**config.mk**
```make
export PLATFORM = ihp-sg13g2
export DESIGN_NAME = pixel_integrator
export DESIGN_NICKNAME = d
export VERILOG_FILES = /design/src/rtl/pixel_integrator_pkg.sv /design/src/rtl/pixel_integrator_channel.sv /design/src/rtl/pixel_integrator.sv
export SDC_FILE = /design/constraint.sdc
export NUM_CORES = 1
export LEC_CHECK = 0
export ABC_AREA = 1
export BUFFER_PORTS_ARGS = -buffer_cell sg13g2_buf_2
export CAP_MARGIN = 40
export CORE_ASPECT_RATIO = 0.5
export CORE_UTILIZATION = 45
export CTS_CLUSTER_DIAMETER = 50
export DETAILED_ROUTE_END_ITERATION = 6
export GPL_ROUTABILITY_DRIVEN = 0
export MAX_ROUTING_LAYER = Metal4
export PLACE_DENSITY = 0.73
export SLEW_MARGIN = 20
export SYNTH_ARGS = -nofsm -noshare
export SYNTH_HDL_FRONTEND = slang
export SYNTH_SLANG_ARGS = --single-unit
```
**constraint.sdc**
```tcl
create_clock -name clock -period 1.9 [get_ports clock]
set_clock_uncertainty 0.2 [all_clocks]
set_input_delay 0 -clock clock [delete_from_list [all_inputs] [get_ports clock]]
set_output_delay 0 -clock clock [all_outputs]
set_load 0.02 [all_outputs]
```
**src/rtl/pixel_integrator_pkg.sv**
```systemverilog
`default_nettype none
// ============================================================================
// pixel_integrator_pkg : shared types and arithmetic helpers for pixel_integrator
// Revision : 1.0
// ============================================================================
package pixel_integrator_pkg;

    typedef enum logic {
        TRACK  = 1'b0,
        WINDOW = 1'b1
    } mode_e;

    typedef enum logic {
        IDLE  = 1'b0,
        COUNT = 1'b1
    } win_state_e;

    // Wide intermediate arithmetic, so the clamp happens before any wrap could occur.
    function automatic int unsigned sat_add_sub(input int unsigned acc,
                                                input logic        dir_up,
                                                input int unsigned up_step,
                                                input int unsigned down_step,
                                                input int unsigned full_scale);
        if (dir_up) begin
            return (acc + up_step > full_scale) ? full_scale : acc + up_step;
        end
        return (down_step > acc) ? 32'd0 : acc - down_step;
    endfunction

    function automatic int unsigned replicate_scale(input int unsigned acc,
                                                    input int unsigned acc_w,
                                                    input int unsigned out_w);
        return (acc << (out_w - acc_w)) | (acc >> (2 * acc_w - out_w));
    endfunction

endpackage
`default_nettype wire

```
**src/rtl/pixel_integrator_channel.sv**
```systemverilog
`default_nettype none
// ============================================================================
// pixel_integrator_channel : one comparator channel (sync, accumulate, scale)
// Revision : 1.0
// ============================================================================
module pixel_integrator_channel
    import pixel_integrator_pkg::*;
#(
    parameter int ACC_W       = 5,
    parameter int OUT_W       = 8,
    parameter int STEP_W      = 3,
    parameter int SYNC_STAGES = 2
) (
    input  logic              clock,
    input  logic              reset,
    input  logic              bit_in,
    input  logic              visible,
    input  logic              mask,
    input  logic              clr_all,
    input  logic              track_en,
    input  logic              win_clr,
    input  logic              win_en,
    input  logic              win_last,
    input  logic [STEP_W-1:0] up_step,
    input  logic [STEP_W-1:0] down_step,
    output logic [ACC_W-1:0]  acc_out,
    output logic [OUT_W-1:0]  color_out
);

    localparam int unsigned FULL_SCALE = (1 << ACC_W) - 1;

    logic [SYNC_STAGES-1:0] sync_q, sync_d;
    logic [ACC_W-1:0]       acc_q, acc_d;
    logic [ACC_W-1:0]       ones_q, ones_d;
    logic [OUT_W-1:0]       color_q, color_d;
    logic                   syn;

    assign syn = sync_q[SYNC_STAGES-1];

    always_comb begin
        sync_d = {sync_q[SYNC_STAGES-2:0], bit_in};
        acc_d  = acc_q;
        ones_d = ones_q;
        if (clr_all) begin
            acc_d  = '0;
            ones_d = '0;
        end else if (track_en) begin
            acc_d = ACC_W'(sat_add_sub(32'(acc_q), syn, 32'(up_step), 32'(down_step), FULL_SCALE));
        end else if (win_clr) begin
            ones_d = '0;
        end else if (win_en) begin
            // acc doubles as the latched window result in WINDOW mode
            if (win_last) begin
                acc_d  = ones_q + ACC_W'(syn);
                ones_d = '0;
            end else begin
                ones_d = ones_q + ACC_W'(syn);
            end
        end
        color_d = (visible && !mask) ? OUT_W'(replicate_scale(32'(acc_q), ACC_W, OUT_W)) : '0;
    end

    always_ff @(posedge clock) begin
        if (reset) begin
            sync_q  <= '0;
            acc_q   <= '0;
            ones_q  <= '0;
            color_q <= '0;
        end else begin
            sync_q  <= sync_d;
            acc_q   <= acc_d;
            ones_q  <= ones_d;
            color_q <= color_d;
        end
    end

    assign acc_out   = acc_q;
    assign color_out = color_q;

endmodule
`default_nettype wire

```
**src/rtl/pixel_integrator.sv**
```systemverilog
`default_nettype none
// ============================================================================
// pixel_integrator : multi-channel comparator bitstream to colour reconstructor
// Revision : 1.0
// ============================================================================
module pixel_integrator
    import pixel_integrator_pkg::*;
#(
    parameter int CHANNELS    = 3,
    parameter int ACC_W       = 5,
    parameter int OUT_W       = 8,
    parameter int STEP_W      = 3,
    parameter int SYNC_STAGES = 2
) (
    input  logic                      clock,
    input  logic                      reset,
    input  logic [CHANNELS-1:0]       bits_in,
    input  logic                      visible,
    input  logic                      mode,
    input  logic [STEP_W-1:0]         up_step,
    input  logic [STEP_W-1:0]         down_step,
    input  logic [CHANNELS-1:0]       chan_mask,
    output logic [CHANNELS*ACC_W-1:0] acc_out,
    output logic [CHANNELS*OUT_W-1:0] color_out,
    output logic                      color_valid
);

    localparam logic [ACC_W-1:0] WIN_LAST = ACC_W'((1 << ACC_W) - 2);

    mode_e            mode_q;
    win_state_e       state_q;
    logic [ACC_W-1:0] win_cnt_q;
    logic             visible_q;

    logic mode_chg, track_en, win_clr, win_en, win_last;

    // The cycle the mode changes only clears; the new mode acts from the next cycle.
    assign mode_chg = (mode_e'(mode) != mode_q);
    assign track_en = !mode_chg && (mode_q == TRACK) && visible;
    assign win_clr  = !mode_chg && (mode_q == WINDOW) && (state_q == IDLE) && visible;
    assign win_en   = !mode_chg && (mode_q == WINDOW) && (state_q == COUNT) && visible;
    assign win_last = (win_cnt_q == WIN_LAST);

    always_ff @(posedge clock) begin
        if (reset) begin
            mode_q    <= mode_e'(mode);
            state_q   <= IDLE;
            win_cnt_q <= '0;
            visible_q <= 1'b0;
        end else begin
            mode_q    <= mode_e'(mode);
            visible_q <= visible;
            if (mode_chg || mode_q != WINDOW) begin
                state_q   <= IDLE;
                win_cnt_q <= '0;
            end else begin
                case (state_q)
                    IDLE: begin
                        if (visible) begin
                            state_q   <= COUNT;
                            win_cnt_q <= '0;
                        end
                    end
                    COUNT: begin
                        if (!visible) begin
                            state_q   <= IDLE;
                            win_cnt_q <= '0;
                        end else if (win_last) begin
                            win_cnt_q <= '0;
                        end else begin
                            win_cnt_q <= win_cnt_q + ACC_W'(1);
                        end
                    end
                    default: state_q <= IDLE;
                endcase
            end
        end
    end

    assign color_valid = visible_q;

    for (genvar c = 0; c < CHANNELS; c++) begin : g_chan
        pixel_integrator_channel #(
            .ACC_W       (ACC_W),
            .OUT_W       (OUT_W),
            .STEP_W      (STEP_W),
            .SYNC_STAGES (SYNC_STAGES)
        ) u_chan (
            .clock     (clock),
            .reset     (reset),
            .bit_in    (bits_in[c]),
            .visible   (visible),
            .mask      (chan_mask[c]),
            .clr_all   (mode_chg),
            .track_en  (track_en),
            .win_clr   (win_clr),
            .win_en    (win_en),
            .win_last  (win_last),
            .up_step   (up_step),
            .down_step (down_step),
            .acc_out   (acc_out[c*ACC_W +: ACC_W]),
            .color_out (color_out[c*OUT_W +: OUT_W])
        );
    end

endmodule
`default_nettype wire

```
Yosys cells after proc, flatten, opt, wreduce, memory -nomap -nowiden --
Index checks and enable logic that the tools add are counted.
Cells by class: $add $sub $neg 10, order comparisons 6, equal/unequal tests 4, multiplexer cells 47, bitwise logic cells 9, reductions and logical operators 25
Operators with widths (number):
- 5-bit two-way mux | 36
- 8-bit by 3-bit OR with 8-bit output | 3
- 5-bit by 3-bit adder with 6-bit output | 3
- 6-bit by 5-bit > comparator with 1-bit output (second input constant) | 3
- 5-bit by 1-bit adder with 5-bit output | 3
- 3-bit by 5-bit > comparator with 1-bit output | 3
- 5-bit by 3-bit subtractor with 5-bit output | 3
- 1-bit logical AND | 10
- 1-bit two-way mux | 10
- 5-bit one-hot mux with 2 select lines | 1
- 2-bit OR reduction | 5
- 1-bit NOT | 6
- 2-bit nonzero test | 3
- 5-bit by 1-bit adder with 5-bit output (second input constant) | 1
- 5-bit equality test (second input constant) | 1
- 1-bit zero test | 4
- 3-bit AND reduction | 1
- 2-bit by 1-bit != test with 1-bit output (second input constant) | 1
- 2-bit != test (second input constant) | 1
- 2-bit AND reduction | 1
- 1-bit logical OR | 1
- 1-bit != test | 1
Storage, ports and cells: flip-flop bits (word level) 68, input port bits 16, output and inout bits 40, word-level logic and storage cells 117

Logic depth before layout (Yosys ltp) --
Gate-level depths: netlist of run 1.
depth in word-level cells 8, depth in mapped cells 10, depth with buffers taken out 10

Cells and area by module --
Synthesis of run 1 repeated with hierarchy kept, for this count alone.
Second synthesis, totals: cell total of the unflattened synthesis 468, area total of the unflattened synthesis 6551.7 µm²
Modules (own cells, without submodules):
- pixel_integrator_channel (g_chan[0].u_chan ...) | instances 2, cells an instance 140, area each 1934.2 µm², sequential area each 832.8 µm²
- pixel_integrator_channel (g_chan[2].u_chan) | instances 1, cells an instance 135, area each 1899.6 µm², sequential area each 832.8 µm²
- pixel_integrator | instances 1, cells an instance 53, area each 783.8 µm², sequential area each 391.9 µm²

Worst setup path after synthesis of run 1 --
Ideal clock, no wire load.
path kind register to register, start point register g_chan[2].u_chan.acc_q[0], end point register g_chan[2].u_chan.acc_q[0], setup time 124 ps, arrival time 1008 ps, data required time 1576 ps, slack 568 ps, stages on the path, launching flop included 10, path buffers 0, period minus slack after synthesis 1332 ps, cells stage by stage dfrbpq_1 nand2_1 o21ai_1 nand2_1 nand2_1 nand3_1 a21oi_1 nand2b_1 nand2_1 a21oi_1
Between the ends: longest elaborated chain between the ends 6, elaborated cells on any way between the ends 9
RTL lines:
- start: declaration | line pixel_integrator_channel.sv:33 | logic [ACC_W-1:0] acc_q, acc_d;
- start signal: assignment | line pixel_integrator_channel.sv:66 | acc_q <= '0;
- start signal: assignment | line pixel_integrator_channel.sv:71 | acc_q <= acc_d;
- 5-bit by 3-bit adder with 6-bit output | line pixel_integrator_pkg.sv:25 | return (acc + up_step > full_scale) ? full_scale : acc + up_step;
- 6-bit by 5-bit > comparator with 1-bit output | line pixel_integrator_pkg.sv:25
- 5-bit two-way mux | line pixel_integrator_pkg.sv:25
- 5-bit two-way mux | line pixel_integrator_pkg.sv:24 | if (dir_up) begin
- 5-bit two-way mux * | line pixel_integrator_pkg.sv:27 | return (down_step > acc) ? 32'd0 : acc - down_step;
- 5-bit two-way mux * | line pixel_integrator_channel.sv:47 | end else if (track_en) begin
Every way passes the cells marked *; elsewhere a longest branch is shown, timed or not. A chain may end at the register's enable or synchronous reset.

Final worst setup path of run 1 --
start point register g_chan[1].u_chan.acc_q[0], end point register g_chan[1].u_chan.acc_q[2]
Between the ends: longest elaborated chain between the ends 6, elaborated cells on any way between the ends 9
RTL lines (line):
- start: declaration | pixel_integrator_channel.sv:33
- start signal: assignment | pixel_integrator_channel.sv:66
- start signal: assignment | pixel_integrator_channel.sv:71
- 5-bit by 3-bit adder with 6-bit output | pixel_integrator_pkg.sv:25
- 6-bit by 5-bit > comparator with 1-bit output | pixel_integrator_pkg.sv:25
- 5-bit two-way mux | pixel_integrator_pkg.sv:25
- 5-bit two-way mux | pixel_integrator_pkg.sv:24
- 5-bit two-way mux * | pixel_integrator_pkg.sv:27
- 5-bit two-way mux * | pixel_integrator_channel.sv:47
Marks and branches as above.

==> results_dict.tcl, run 1 <==
set metrics [dict create \
    drt_drc_violations_left 0 \
    post_route_cells_drive_above_1_share 0.142 \
    tritoncts_num_sinks 59 \
    synth_seq_area_share 0.469 \
    run_status "finished with violations" \
    worst-r2r-setup-slack_ps 400 \
    num-nets-final 596 \
    final-hold-violation-count 0 \
    synth-seq-cells 59 \
    clock_path_buffers 2 \
    floorplan.initialDensity 0.470 \
    synth_area_leaders "dfrbpq_1 (47%), nand2_1 (9.7%), a21oi_1 (6.2%)" \
    synth.distinct_cells 26 \
    grt_pass1_vias 3264 \
    hold_buffer_count_at_cts 21 \
    grt_antenna_before_repair 0 \
    timing.final.max_slew_violations 0 \
    final_cells 583 \
    critical_path.max_fanout 6 \
    areaGrowthSynthToFinish_pct 32.3 \
    worst_path_max_delay_cell "dfrbpq_1" \
    setup.worst_path.end "g_chan[1].u_chan.acc_out[2]$_SDFFE_PP0P_" \
    core_region_area_mm2 0.0131 \
    routed_via_density 5.20 \
    post_synth_and_or_nand_nor_area_fraction 0.249 \
    ff2ff_path_depth 10 \
    clock_latency_on_the_worst_skew_pair_ps 290 \
    n_tap_cell 0 \
    p_leak_nw 365 \
    routed_wire_length_per_instance_um 19.9 \
    final_antenna_net_count 0 \
    clock_tree.htree_level_count 4 \
    post_synth_xor_area_fraction 0.0871 \
    clockPowerShare 0.477 \
    timing.setup.critical_path_class "flop to flop" \
    first_pass_iters 4 \
    top_level_ports 56 \
    count_of_cells_resized_by_post_cts_repair 0 \
    critical_path.reg2reg.startpoint "g_chan[1].u_chan.acc_out[0]$_SDFFE_PP0P_" \
    cts_tree "done" \
    clock_tree_root "buf_8" \
    grt_max_degree 17 \
    dr_total_vias 3033 \
    violations "fanout limit" \
    mappedNetlistArea_mm2 0.00617 \
    power_switching_share 0.163 \
    netlist_instances 431 \
    top_cells_by_count_synth "nand2_1 (82), dfrbpq_1 (59), nor2_1 (52)" \
    finalSetupTns_ps 0 \
    worstPathCellList "nand2_1, o21ai_1, nand2_1, nand2_1, nand3_1, nand2_1, nand2_1, nand3_1, nand2_1, a21oi_1" \
    post-cts-setup-buffer-count 0 \
    synth_compound_area_frac 0.136 \
    clk_pin_slew_worst_paths_ps 30 \
    portBuffers 55 \
    cp_slowest_stage_delay_ps 260 \
    mux_cell_area_share_after_synthesis 0 \
    worstMarginPinSlew_ps 242 \
    crit_end_category "flop" \
    drv_cap 0 \
    post-dp-hpwl_um 9000 \
    numCtsBuffers 17 \
    utilization 0.622 \
    maxSlewHeadroom 0.904 \
    drt-total-wl_um 11600 \
    seq_power_share 0.470 \
    hold_ws_ps 17.8 \
    placementRows 21 \
    r2r-end "g_chan[1].u_chan.acc_out[2]$_SDFFE_PP0P_" \
    cellInternalPower_mw 3.05 \
    drt-initial-drc-count 166 \
    finalCriticalPeriod_ps 1500 \
    maxClockFrequency_mhz 667 \
    critical_path.startpoint "g_chan[1].u_chan.acc_out[0]$_SDFFE_PP0P_" \
    post-synth-top-count-cell "nand2_1" \
    number_of_max_fanout_violations_in_the_final_report 1 \
    fp.dieH_um 118 \
    synthFlopType "dfrbpq_1" \
    ant_diodes 0 \
    vdd.ir_drop.worst_uv 8570 \
    p_comb_frac 0.053 \
    grt.total_usage 0.0968 \
    finalCritPeriodShare 0.789 \
    floorplan.die_area_mm2 0.0236 \
    critical_path.startpoint_type "flop" \
    yosys_warnings 1 \
    report.final.setup_viol 0 \
    synth_comb_area_leader "simple AND/OR/NAND/NOR gates" \
    placed_cells_incl_taps 540 \
    post_synth.cell_area_avg_um2 14.3 \
    critical_path_arrival_ps 1440 \
    cp.required_ps 1850 \
    synth_largest_type_area_fraction 0.469 \
    total_power_mw 3.64 \
    globalRouteOverflowTotal 0 \
    synth.largest_area_cell "dfrbpq_1" \
    min-delay-path-class "input port to flop" \
    worst_path_most_repeated_cell "nand2_1" \
    grt_pass1_wl_um 18800 \
    dieWidth_um 201 \
    power.density_mw_per_mm2 447 \
    power_switching_mw 0.594 \
    setup_repair_after_global_routing_missed_its_margin "false" \
]
-- cell usage in the layout, fill, tap and decap left out, types with 4 or more instances in the layout --
cell,netlist,layout
a21oi_1,42,42
a22oi_1,6,6
buf_1,16,14
buf_16,0,16
buf_2,1,55
dfrbpq_1,59,59
dlygate4sd3_1,0,21
inv_1,30,35
nand2_1,82,82
nand2b_1,12,12
nand3_1,16,16
nor2_1,52,52
nor2b_1,19,19
nor3_2,4,4
o21ai_1,39,39
tiehi,1,59
xnor2_1,22,22
xor2_1,15,15
-- power groups by stage --
stage | sequential [mW] | clock (mW) | combinational [mW]
5_1_grt | 1.72 | 1.82 | 0.216
3_5_place_dp | 1.73 | 0 | 0.163
4_1_cts | 1.71 | 1.76 | 0.191
2_1_floorplan | 1.73 | 0 | 0.111
3_3_place_gp | 1.73 | 0 | 0.161
6_report | 1.71 | 1.74 | 0.193
-- per-layer routing --
layer / track usage / vias to the layer above / wire length (µm)
Metal4: 0.000568 / 0 / 251
Metal3: 0.123 / 46 / 5610
Metal5: - / - / 0
Metal2: 0.160 / 1304 / 5770
Metal1: - / 1683 / -
-- registers in the layout, indices dropped and copies added, names as in the netlist --
| signal | flops |
|---|---|
| g_chan.u_chan.acc_out | 15 |
| mode_q | 1 |
| win_cnt_q | 5 |
| g_chan.u_chan.ones_q | 15 |
| color_valid | 1 |
| state_q | 1 |
| g_chan.u_chan.color_out | 15 |
| g_chan.u_chan.sync_q | 6 |
-- worst max-delay path: cells and delay by family (launching register included) --
family,cells,cell delay [ps]
AOI/OAI and AO/OA,2,280
and+or+nand+nor,8,630
DFF,1,260
-- stage by stage --
step | cell area, µm² | setup slack (ps)
4_1_cts | 8160 | 394
5_1_grt | 8160 | 222
2_1_floorplan | 6590 | 568
3_3_place_gp | 7040 | 452
3_5_place_dp | 7040 | 409
6_report | 8160 | 401
-- final cells by class --
| class | instances | area (µm²) |
|---|---|---|
| multi-input cells | 318 | 2910 |
| clock buffers | 17 | 749 |
| flip-flops and latches | 59 | 2890 |
| inverters | 35 | 207 |
| fillers | 674 | 4950 |
| clock inverters | 5 | 27.2 |
| repair buffers | 90 | 943 |
| tie cells | 59 | 428 |
-- cell families (layout without fill, tap and decap cells) --
logic type                Yosys count  in the layout
buffers and inverters              53            147
and+or+nand+nor                   191            191
DFF                                59             59
AOI/OAI and AO/OA                  90             90
other                               1             59
xor gates and xnor gates           37             37
-- worst min path at each step --
stage            startpoint  depth (start not counted)                                  endpoint
2_1_floorplan          mode                          0                            mode_q$_DFF_P_
3_3_place_gp           mode                          1                            mode_q$_DFF_P_
3_5_place_dp           mode                          1                            mode_q$_DFF_P_
4_1_cts        down_step[2]                          6  g_chan[2].u_chan.acc_out[4]$_SDFFE_PP0P_
5_1_grt        down_step[2]                          6  g_chan[2].u_chan.acc_out[4]$_SDFFE_PP0P_
6_report       down_step[2]                          6  g_chan[2].u_chan.acc_out[4]$_SDFFE_PP0P_
(Power assumes the default switching activity.)
==> run 2, diff against run 1 <==
- clock period: 1.9 -> 1.42 ns (I/O delays scaled with it)
==> run 2 against run 1 <==
  * The run ends with fanout limit, setup timing unresolved
  * Core utilization grew 3.5 points
  * Wire length grew 4.9%
  * Clock-buffer cell count is the same
  * Via count grew 4.6%
  * Die area is the same
  * Global-route usage grew 0.16 points
  * Critical path depth grew 3
  * Non-clock buffer count grew 39
  * Maximum frequency grew 5.2%
  * First-iteration DRC count grew 10%
  * Largest cell class unchanged
  * Largest power group unchanged
==> results_dict.tcl, run 2 (synthesis results as in run 1) <==
set metrics [dict create \
    drt-initial-drc-count 183 \
    power.density_mw_per_mm2 568 \
    maxClockFrequency_mhz 702 \
    drt-total-wl_um 12200 \
    hold_ws_ps 1.12 \
    final_antenna_net_count 0 \
    clock_tree_root "buf_8" \
    portBuffers 55 \
    postPlaceCellArea_mm2 0.00719 \
    routed_wire_length_per_instance_um 19.6 \
    cts_tree "done" \
    p_leak_nw 340 \
    multi_input_comb_area_mm2 0.00303 \
    drv_cap 0 \
    finalSetupTns_ps -5.36 \
    placementRows 21 \
    finalCritPeriodShare 1.00 \
    seq_area_mm2 0.00290 \
    floorplan.initialDensity 0.470 \
    post_route_cells_drive_above_1_share 0.209 \
    areaGrowthSynthToFinish_pct 39.8 \
    grt_max_degree 17 \
    clk_pin_slew_worst_paths_ps 30 \
    num-nets-final 635 \
    dieWidth_um 201 \
    cp.required_ps 1370 \
    grt_antenna_before_repair 0 \
    min_delay_worst_endpoint "g_chan[2].u_chan.acc_out[4]$_SDFFE_PP0P_" \
    clock_path_buffers 2 \
    post-dp-hpwl_um 9190 \
    critical_path.max_fanout 3 \
    violations "fanout limit, setup timing" \
    utilization 0.658 \
    min-delay-path-class "input port to flop" \
    n_tap_cell 0 \
    mostFrequentLayoutCell "nand2_1" \
    setup_repair_after_global_routing_missed_its_margin "true" \
    tritoncts_num_sinks 59 \
    critical_path_arrival_ps 1380 \
    filler_cell_count 660 \
    drt_drc_violations_left 0 \
    final.setup.worst_slack_ps -5.36 \
    maxSlewHeadroom 0.910 \
    grt.total_usage 0.0984 \
    top_level_ports 56 \
    number_of_max_fanout_violations_in_the_final_report 1 \
    pre_cts_ws_ps -49.5 \
    clock_tree.htree_level_count 4 \
    finalInstanceArea_mm2 0.00862 \
    most-common-layout-cells "nand2_1 (69), buf_2 (61), tiehi (59), dfrbpq_1 (51), buf_1 (46)" \
    grt_pass1_vias 3252 \
    crit_end_category "flop" \
    r2r-end "win_cnt_q[2]$_SDFFE_PP0P_" \
    fp.dieH_um 118 \
    report.final.setup_viol 1 \
    total_power_mw 4.90 \
    timing.final.max_slew_violations 0 \
    worst-r2r-setup-slack_ps -5 \
    numCtsBuffers 17 \
    hold_depth 7 \
    final-hold-violation-count 0 \
    critical_path.reg2reg.startpoint "win_cnt_q[2]$_SDFFE_PP0P_" \
    vdd.ir_drop.worst_uv 18600 \
    final_cells 622 \
    first_pass_iters 4 \
    hold_path.startpoint "up_step[2]" \
    run_status "finished with violations" \
    worstMarginPinSlew_ps 225 \
    finalCriticalPeriod_ps 1430 \
    placed_cells_incl_taps 558 \
    timing.setup.critical_path_class "flop to flop" \
    grt_pass1_wl_um 19000 \
    ant_diodes 0 \
    critical_path.startpoint_type "flop" \
    dr_total_vias 3173 \
    core_region_area_mm2 0.0131 \
    ff2ff_path_depth 13 \
    globalRouteOverflowTotal 0 \
    clock_latency_on_the_worst_skew_pair_ps 300 \
    floorplan.die_area_mm2 0.0236 \
    routed_via_density 5.10 \
]
-- run 2: changes by cell type in the layout (fill, tap and decap cells not counted), moves of 2 or more --
| cell | change |
|---|---|
| dfrbpq_1 | -8 |
| buf_2 | +6 |
| nor2_2 | +7 |
| nand2_2 | +13 |
| a21oi_2 | +7 |
| a21oi_1 | -7 |
| buf_8 | +3 |
| inv_1 | -2 |
| nor2_1 | -7 |
| inv_2 | +2 |
| buf_1 | +32 |
| dfrbpq_2 | +8 |
| dlygate4sd3_1 | -2 |
| nand2_1 | -13 |
-- run 2: how the worst max path moves through the flow --
| stage | startpoint | end | slack [ps] |
|---|---|---|---|
| CTS | win_cnt_q[4]$_SDFFE_PP0P_ | g_chan[1].u_chan.acc_out[3]$_SDFFE_PP0P_ | 2 |
| global route | win_cnt_q[2]$_SDFFE_PP0P_ | win_cnt_q[2]$_SDFFE_PP0P_ | -100 |
| finish | win_cnt_q[2]$_SDFFE_PP0P_ | win_cnt_q[2]$_SDFFE_PP0P_ | -5 |
| floorplan | g_chan[2].u_chan.acc_out[0]$_SDFFE_PP0P_ | g_chan[2].u_chan.acc_out[0]$_SDFFE_PP0P_ | 90 |
| global placement | win_cnt_q[2]$_SDFFE_PP0P_ | g_chan[2].u_chan.acc_out[1]$_SDFFE_PP0P_ | 10 |
| detailed placement | win_cnt_q[4]$_SDFFE_PP0P_ | g_chan[1].u_chan.acc_out[1]$_SDFFE_PP0P_ | -50 |
-- run 2: cell type report --
class	instances	area share
sequential	59	0.337
clock inverter	5	0.00316
clock buffer	17	0.0869
timing repair buffer	129	0.147
inverter	35	0.0244
tie	59	0.0497
multi-input combinational	318	0.352
-- run 2: worst max-delay path, stage by stage (launching register included) --
cell,delay (ps)
dfrbpq_2,190
buf_1,70
buf_1,60
buf_1,60
buf_1,60
buf_1,60
buf_1,60
buf_1,70
buf_1,70
buf_1,70
buf_1,60
buf_1,70
nand2_2,50
a221oi_1,130
-- run 2: routing by layer --
layer,wire [µm],global-route usage,vias up
Metal5,0,-,-
Metal4,356,0,0
Metal3,5860,0.125,58
Metal2,5980,0.162,1362
Metal1,-,-,1753
-- run 2: timing repair --
item	4_1_cts	5_1_grt
resized for setup	4	43
hold buffers	19	0
endpoints found under the setup margin	8	38
hold endpoints to repair	51	0
setup buffers	2	21
pin swaps	2	25
-- run 2: report_power, final --
group / switching [mW] / total, mW / internal [mW]
logic: 0.166 / 0.289 / 0.123
registers: 0.0124 / 2.29 / 2.28
clock network: 0.624 / 2.32 / 1.69
total: 0.802 / 4.90 / 4.09
